--- config.mk ---
export PLATFORM = ihp-sg13g2
export DESIGN_NAME = cafe_dispenser_param_flat
export DESIGN_NICKNAME = d
export VERILOG_FILES = /design/src/rtl/cafe_dispenser_param_if.sv /design/src/rtl/cafe_dispenser_param.sv /design/src/flat_wrapper.sv
export SDC_FILE = /design/constraint.sdc
export NUM_CORES = 1
export LEC_CHECK = 0
export ABC_AREA = 1
export BUFFER_PORTS_ARGS = -buffer_cell sg13g2_buf_2
export CAP_MARGIN = 20
export CORE_UTILIZATION = 45
export CTS_CLUSTER_DIAMETER = 80
export DETAILED_ROUTE_END_ITERATION = 10
export PLACE_DENSITY = 0.66
export SLEW_MARGIN = 20
export SYNTH_ARGS = -nofsm -noshare
export SYNTH_HDL_FRONTEND = slang
export SYNTH_SLANG_ARGS = --single-unit
--- constraint.sdc ---
create_clock -name clk -period 1.56 [get_ports clk]
set_input_delay 0 -clock clk [delete_from_list [all_inputs] [get_ports clk]]
set_output_delay 0 -clock clk [all_outputs]
set_load 0.05 [all_outputs]
--- src/rtl/cafe_dispenser_param_if.sv ---
// cafe_dispenser_param_if: panel/sensor inputs and actuator/status outputs of the dispenser
interface cafe_dispenser_param_if #(parameter int CW = 8);
    logic            start;
    logic [1:0]      sel;
    logic            s_level;
    logic            s_temp;
    logic            s_cup;
    logic            abort;
    logic            clr_fault;
    logic [1:0]      M;
    logic            G;
    logic            C;
    logic            V;
    logic            busy;
    logic            done;
    logic            fault;
    logic [2:0]      fault_code;
    logic [CW-1:0]   cups;

    modport master (
        output start, sel, s_level, s_temp, s_cup, abort, clr_fault,
        input  M, G, C, V, busy, done, fault, fault_code, cups
    );

    modport slave (
        input  start, sel, s_level, s_temp, s_cup, abort, clr_fault,
        output M, G, C, V, busy, done, fault, fault_code, cups
    );
endinterface

--- src/rtl/cafe_dispenser_param.sv ---
// cafe_dispenser_param: multi-recipe beverage dispenser FSM with stage timeouts, fault latch and cup counter
module cafe_dispenser_param #(
    parameter int TW        = 16,
    parameter int T_GRIND   = 100,
    parameter int T_MILK    = 200,
    parameter int T_TIMEOUT = 1000,
    parameter int CW        = 8
) (
    input logic clk,
    input logic rst,
    cafe_dispenser_param_if.slave bus
);
    typedef enum logic [2:0] {IDLE, FILL, GRIND, HEAT, BREW, MILK, DONE, FAULT} state_t;

    localparam logic [TW-1:0] GRIND_END = TW'(T_GRIND - 1);
    localparam logic [TW-1:0] MILK_END  = TW'(T_MILK - 1);
    localparam logic [TW-1:0] WAIT_END  = TW'(T_TIMEOUT - 1);

    state_t        state;
    state_t        nxt;
    logic [TW-1:0] timer;
    logic [1:0]    sel_q;
    logic [1:0]    shots;
    logic [2:0]    code;
    logic [2:0]    nxt_code;
    logic [CW-1:0] cups;
    logic          active;

    // next state and fault code: abort beats clr_fault beats the stage rules
    always_comb begin
        nxt      = state;
        nxt_code = code;
        active   = state inside {FILL, GRIND, HEAT, BREW, MILK};
        if (active && bus.abort) begin
            nxt = IDLE;
        end else if (state == FAULT && bus.clr_fault) begin
            nxt      = IDLE;
            nxt_code = 3'd0;
        end else begin
            case (state)
                IDLE: if (bus.start) begin
                    nxt      = bus.sel == 2'd3 ? FAULT : FILL;
                    nxt_code = bus.sel == 2'd3 ? 3'd1 : code;
                end
                FILL: if (bus.s_level) nxt = GRIND;
                    else if (timer == WAIT_END) begin
                        nxt      = FAULT;
                        nxt_code = 3'd2;
                    end
                GRIND: if (timer == GRIND_END) nxt = HEAT;
                HEAT: if (bus.s_temp) nxt = BREW;
                    else if (timer == WAIT_END) begin
                        nxt      = FAULT;
                        nxt_code = 3'd3;
                    end
                BREW: if (bus.s_cup) nxt = (sel_q == 2'd1 && shots == 2'd0) ? HEAT :
                                           (sel_q == 2'd2) ? MILK : DONE;
                    else if (timer == WAIT_END) begin
                        nxt      = FAULT;
                        nxt_code = 3'd4;
                    end
                MILK: if (timer == MILK_END) nxt = DONE;
                DONE: nxt = IDLE;
                default: nxt = state;
            endcase
        end
    end

    // state, stage timer, latched recipe, shot count, fault code and saturating cup count
    always_ff @(posedge clk) begin
        if (rst) begin
            state <= IDLE;
            timer <= '0;
            sel_q <= 2'd0;
            shots <= 2'd0;
            code  <= 3'd0;
            cups  <= '0;
        end else begin
            state <= nxt;
            code  <= nxt_code;
            timer <= nxt != state ? '0 : timer + TW'(1);
            if (state == IDLE && bus.start && bus.sel != 2'd3) begin
                sel_q <= bus.sel;
                shots <= 2'd0;
            end
            if (state == BREW && bus.s_cup) shots <= shots + 2'd1;
            if (state == DONE && cups != '1) cups <= cups + CW'(1);
        end
    end

    // Moore output decode from the state register only
    always_comb begin
        bus.M          = state == GRIND ? 2'b01 : state == MILK ? 2'b10 : 2'b00;
        bus.G          = state inside {HEAT, BREW, MILK};
        bus.C          = state == BREW;
        bus.V          = state == FILL;
        bus.busy       = !(state inside {IDLE, FAULT});
        bus.done       = state == DONE;
        bus.fault      = state == FAULT;
        bus.fault_code = code;
        bus.cups       = cups;
    end
endmodule

--- src/flat_wrapper.sv ---
// flat-port wrapper written by rule: the top's interface ports become plain ports
module cafe_dispenser_param_flat 
#(
    parameter int TW        = 16,
    parameter int T_GRIND   = 100,
    parameter int T_MILK    = 200,
    parameter int T_TIMEOUT = 1000,
    parameter int CW        = 8
)
  (clk, rst, bus_start, bus_sel, bus_s_level, bus_s_temp, bus_s_cup, bus_abort, bus_clr_fault, bus_M, bus_G, bus_C, bus_V, bus_busy, bus_done, bus_fault, bus_fault_code, bus_cups);
  cafe_dispenser_param_if #(.CW(CW)) bus_i ();
  input logic clk;
  input logic rst;
  input wire logic [$bits(bus_i.start)-1:0] bus_start;
  input wire logic [$bits(bus_i.sel)-1:0] bus_sel;
  input wire logic [$bits(bus_i.s_level)-1:0] bus_s_level;
  input wire logic [$bits(bus_i.s_temp)-1:0] bus_s_temp;
  input wire logic [$bits(bus_i.s_cup)-1:0] bus_s_cup;
  input wire logic [$bits(bus_i.abort)-1:0] bus_abort;
  input wire logic [$bits(bus_i.clr_fault)-1:0] bus_clr_fault;
  output wire logic [$bits(bus_i.M)-1:0] bus_M;
  output wire logic [$bits(bus_i.G)-1:0] bus_G;
  output wire logic [$bits(bus_i.C)-1:0] bus_C;
  output wire logic [$bits(bus_i.V)-1:0] bus_V;
  output wire logic [$bits(bus_i.busy)-1:0] bus_busy;
  output wire logic [$bits(bus_i.done)-1:0] bus_done;
  output wire logic [$bits(bus_i.fault)-1:0] bus_fault;
  output wire logic [$bits(bus_i.fault_code)-1:0] bus_fault_code;
  output wire logic [$bits(bus_i.cups)-1:0] bus_cups;
  assign bus_i.start = bus_start;
  assign bus_i.sel = bus_sel;
  assign bus_i.s_level = bus_s_level;
  assign bus_i.s_temp = bus_s_temp;
  assign bus_i.s_cup = bus_s_cup;
  assign bus_i.abort = bus_abort;
  assign bus_i.clr_fault = bus_clr_fault;
  assign bus_M = bus_i.M;
  assign bus_G = bus_i.G;
  assign bus_C = bus_i.C;
  assign bus_V = bus_i.V;
  assign bus_busy = bus_i.busy;
  assign bus_done = bus_i.done;
  assign bus_fault = bus_i.fault;
  assign bus_fault_code = bus_i.fault_code;
  assign bus_cups = bus_i.cups;
  cafe_dispenser_param #(.TW(TW), .T_GRIND(T_GRIND), .T_MILK(T_MILK), .T_TIMEOUT(T_TIMEOUT), .CW(CW)) u_core (.clk(clk), .rst(rst), .bus(bus_i));
endmodule
==> impl_summary.log <==
INFO  metric run_status = finished, final reports clean
INFO  metric cts_buffers = 9
INFO  metric crit_required = between 1.5 and 2 ns
INFO  metric worstReg2RegStart = u_core.timer[0]
INFO  metric hp-start = rst
INFO  metric die_width = about 130 um
INFO  metric multi_input_comb_area = between 1500 and 2000 um2
INFO  metric worst-path-max-fanout = 4
INFO  metric max_slew_margin_vs_limit = 0.910
INFO  metric fanout_violations = 0
INFO  metric power.clock.fraction = 0.201
INFO  metric die_area = 15900 um2
INFO  metric cts_max_level = 3
INFO  metric tritoncts_num_sinks = 34
INFO  metric power.ir.vdd_worst = between 0.005 and 0.006 V
INFO  metric metal3_wirelength = around 2800 um
INFO  metric crit_path_start_kind = flip-flop
INFO  metric startpoint = u_core.timer[0]
INFO  metric hold_violations = 0
INFO  metric overflow = 0
INFO  metric max_freq = roughly 710 MHz
INFO  metric power.share.sequential = 0.589
INFO  metric area.sequential = 1670 um2
INFO  metric num_rows = 23
INFO  metric setup_tns = 0 ns
INFO  metric well_tap_count = 0
INFO  metric gr-usage-all-layers = 0.0614
INFO  metric cp-end-kind = flip-flop
INFO  metric total_number_of_nets_in_the_final_design = roughly 380
INFO  metric drt-wirelength-per-cell = 17.7 um
INFO  metric num_antenna_cells = 0
INFO  metric post_layout_nonfiller_instances = 371
INFO  metric chipHeight = ~130 um
INFO  metric ctsRootBufferMaster = sg13g2_buf_4
INFO  metric wire_length_the_detailed_router_placed_on_metal2 = approximately 3600 um
INFO  metric share_of_layout_cells_above_drive_strength_1 = 0.178
INFO  metric timing.critical_path.slowest_stage_cell = sg13g2_dfrbpq_1
INFO  metric drv_slew = 0
INFO  metric clk_latency = about 0.23 ns
INFO  metric syn_area = around 3700 um2
INFO  metric wl_metal4 = approximately 120 um
INFO  metric min_period = between 1 and 1.5 ns
INFO  metric post-route-drc-count = 0
INFO  metric crit_path_cell_trace = nand2_2, buf_1, nor3_2, nand2_2, nor2_2, nand3_1, nor3_2, nand3_1, xnor2_1, nor2b_1
INFO  metric clkTransAtPathRegs = 0.04 ns
INFO  metric placedInstanceArea = 4260 um2
INFO  metric cp_data_arrival_time = about 1.5 ns
INFO  metric totalWireLength = around 6600 um
INFO  metric final_cell_area = 4550 um2
INFO  metric cell_family_with_most_cp_delay = simple AND/OR/NAND/NOR gates
INFO  metric power_density = just under 500 nW/um2
INFO  metric initial_utilization = 0.473
INFO  metric critical-path-max-stage-delay = between 0.2 and 0.25 ns
INFO  metric grt_max_degree = 9
INFO  metric synth_cell_type_count = 26
INFO  metric drtPass1Iterations = 4
INFO  metric syn_area_per_cell = between 10 and 15 um2
INFO  metric critical_path_class = reg2reg
INFO  metric detailed_place_hpwl = between 5000 and 6000 um
INFO  metric synth-seq-area-share = 0.447
INFO  metric p_total = around 2.2 mW
INFO  metric rsz0062_at_grt = true
INFO  metric netlist_instances = about 280
INFO  metric fillCellCount = around 460
INFO  metric layout_overhead_on_the_synthesized_area = 22.1%
INFO  metric via_per_inst = slightly above 5
INFO  metric dp_cells = 350
INFO  metric leakage = 222 nW
INFO  metric hold_class = in2reg
INFO  metric slew_at_the_pin_closest_to_its_max_slew_limit = between 0.2 and 0.25 ns
INFO  metric gp_congestion = about 0.47
INFO  metric switching_share = 0.252
INFO  metric synth-warning-count = 1
INFO  metric detail-route-antenna-nets = 0
INFO  metric number_of_antenna_violations_at_the_first_check_in_global_routing = 0
INFO  metric cellInternalPower = 1.64 mW
INFO  metric min_period_over_period = 0.904
INFO  metric critical_path.n_buffers_inverters = 1
INFO  metric setup_viol_count_final = 0
INFO  metric clockBufferDepth = 2
INFO  metric switching_power_summed_over_all_nets = ~550 uW
INFO  metric max_cap_violations = 0
INFO  metric clock_skew = 0.00793 ns
INFO  metric io_buffer_count = 28
INFO  metric io-pin-count = 29
INFO  metric power.combinational.fraction = 0.210
INFO  metric tritoncts = done
INFO  metric grt_pass1_wl = around 11000 um
INFO  metric dr_total_vias = ~1900
INFO  metric via_count_of_the_first_global_routing_pass = roughly 1900
INFO  metric yosys_register_bits = 34
INFO  metric detail_route.iter0.violations = between 80 and 90
INFO  metric placeableCoreArea = roughly 7900 um2
through the flow:
step,worst slack [ns],utilization,hold WS (ns)
final,0.150,0.577,0.0133
after global routing,-0.00470,0.577,0.0100
after CTS,0.0215,0.566,0.00272
after detailed placement,-0.00870,0.541,0.229
after global placement,0.0476,0.541,0.226
after floorplan,0.0340,-,0.0587
synthesized netlist by cell type:
cell / instances / share of area
sg13g2_buf_1: 1 / 0.0019
sg13g2_nand3_1: 17 / 0.041
sg13g2_a21oi_1: 21 / 0.051
sg13g2_nor3_2: 3 / 0.013
sg13g2_nand2b_1: 3 / 0.0073
sg13g2_buf_8: 2 / 0.013
sg13g2_inv_2: 1 / 0.0019
sg13g2_nor3_1: 12 / 0.029
sg13g2_o21ai_1: 9 / 0.022
sg13g2_nand4_1: 1 / 0.0029
sg13g2_xnor2_1: 8 / 0.031
sg13g2_nand2_1: 49 / 0.095
sg13g2_xor2_1: 2 / 0.0078
sg13g2_inv_1: 35 / 0.051
sg13g2_nor2b_1: 23 / 0.056
sg13g2_nor2_2: 3 / 0.0088
sg13g2_and3_1: 1 / 0.0034
sg13g2_nand2_2: 4 / 0.012
sg13g2_buf_4: 1 / 0.0039
sg13g2_nor2_1: 41 / 0.080
sg13g2_nor4_1: 1 / 0.0029
sg13g2_tiehi: 1 / 0.0019
sg13g2_dfrbpq_1: 34 / 0.45
sg13g2_nand3b_1: 1 / 0.0034
sg13g2_or2_1: 1 / 0.0024
sg13g2_nor2b_2: 3 / 0.010
flip-flops by register name, indices dropped and copies added, names as in the netlist:
| register | cells |
|---|---|
| u_core.bus.cups | 8 |
| u_core.shots | 2 |
| u_core.timer | 16 |
| u_core.sel_q | 2 |
| u_core.bus.fault_code | 3 |
| u_core.state | 3 |
what timing repair did:
action	in CTS	in global routing
endpoints found under the setup margin	6	20
pin swaps	0	1
hold endpoints to repair	1	0
resized for setup	1	16
hold buffers	2	0
setup buffers	0	4
power groups by stage:
| stage | Combinational [mW] | Sequential [mW] | Clock, mW |
|---|---|---|---|
| floorplan | 0.306 | 1.34 | 0 |
| global placement | 0.437 | 1.30 | 0 |
| detailed placement | 0.435 | 1.31 | 0 |
| CTS | 0.443 | 1.29 | 0.455 |
| global route | 0.513 | 1.30 | 0.498 |
| finish | 0.461 | 1.30 | 0.442 |
logic make-up after synthesis:
family / after synthesis / synth area share
AOI/OAI and AO/OA: 30 / 0.0730
DFF: 34 / 0.447
buffers and inverters: 40 / 0.0715
and+or+nand+nor: 163 / 0.368
other: 1 / 0.00195
xor gates and xnor gates: 10 / 0.0389
area by class of cell:
| type | count | area share |
|---|---|---|
| multi-input cells | 203 | 0.398 |
| flip-flops and latches | 34 | 0.367 |
| repair buffers | 49 | 0.100 |
| tie cells | 34 | 0.0542 |
| inverters | 36 | 0.0442 |
| clock buffers | 9 | 0.0287 |
| clock inverters | 6 | 0.00717 |
metal layers:
metal	GRT usage	part of all wire
Metal2	0.162	0.55
Metal3	0.0925	0.43
Metal4	0	0.019
Metal5	0	0
cells in the final DEF (no fill, tap or decap), types with 3 or more instances in the layout:
master           netlist  layout
sg13g2_xnor2_1         8       8
sg13g2_nand2_1        49      48
sg13g2_tiehi           1      34
sg13g2_nor2b_2         3       4
sg13g2_nor3_2          3       4
sg13g2_buf_2           0      29
sg13g2_o21ai_1         9       9
sg13g2_dfrbpq_2        0       3
sg13g2_nor2b_1        23      22
sg13g2_nand2_2         4       5
sg13g2_buf_4           1      11
sg13g2_dfrbpq_1       34      31
sg13g2_nor3_1         12      11
sg13g2_a21oi_1        21      21
sg13g2_inv_2           1       3
sg13g2_nand2b_1        3       3
sg13g2_nor2_2          3       6
sg13g2_inv_1          35      39
sg13g2_buf_1           1      15
sg13g2_nand3_1        17      17
sg13g2_nor2_1         41      38
worst register-to-register path, stage by stage (launching register included):
cell	delay, ns
sg13g2_dfrbpq_1	0.22
sg13g2_nand2_2	0.07
sg13g2_buf_1	0.10
sg13g2_nor3_2	0.11
sg13g2_nand2_2	0.08
sg13g2_nor2_2	0.06
sg13g2_nand3_1	0.12
sg13g2_nor3_2	0.16
sg13g2_nand3_1	0.16
sg13g2_xnor2_1	0.10
sg13g2_nor2b_1	0.10
path summary, 6_finish.rpt:
check	end	slack (ns)	depth (start not counted)
setup reg to reg	u_core.timer[15]	0.15	10
hold / removal	u_core.timer[2]	0.01	4
hold reg to reg	u_core.bus.fault_code[1]	0.29	2
setup / recovery	u_core.timer[15]	0.15	10
(Power assumes the default switching activity.)
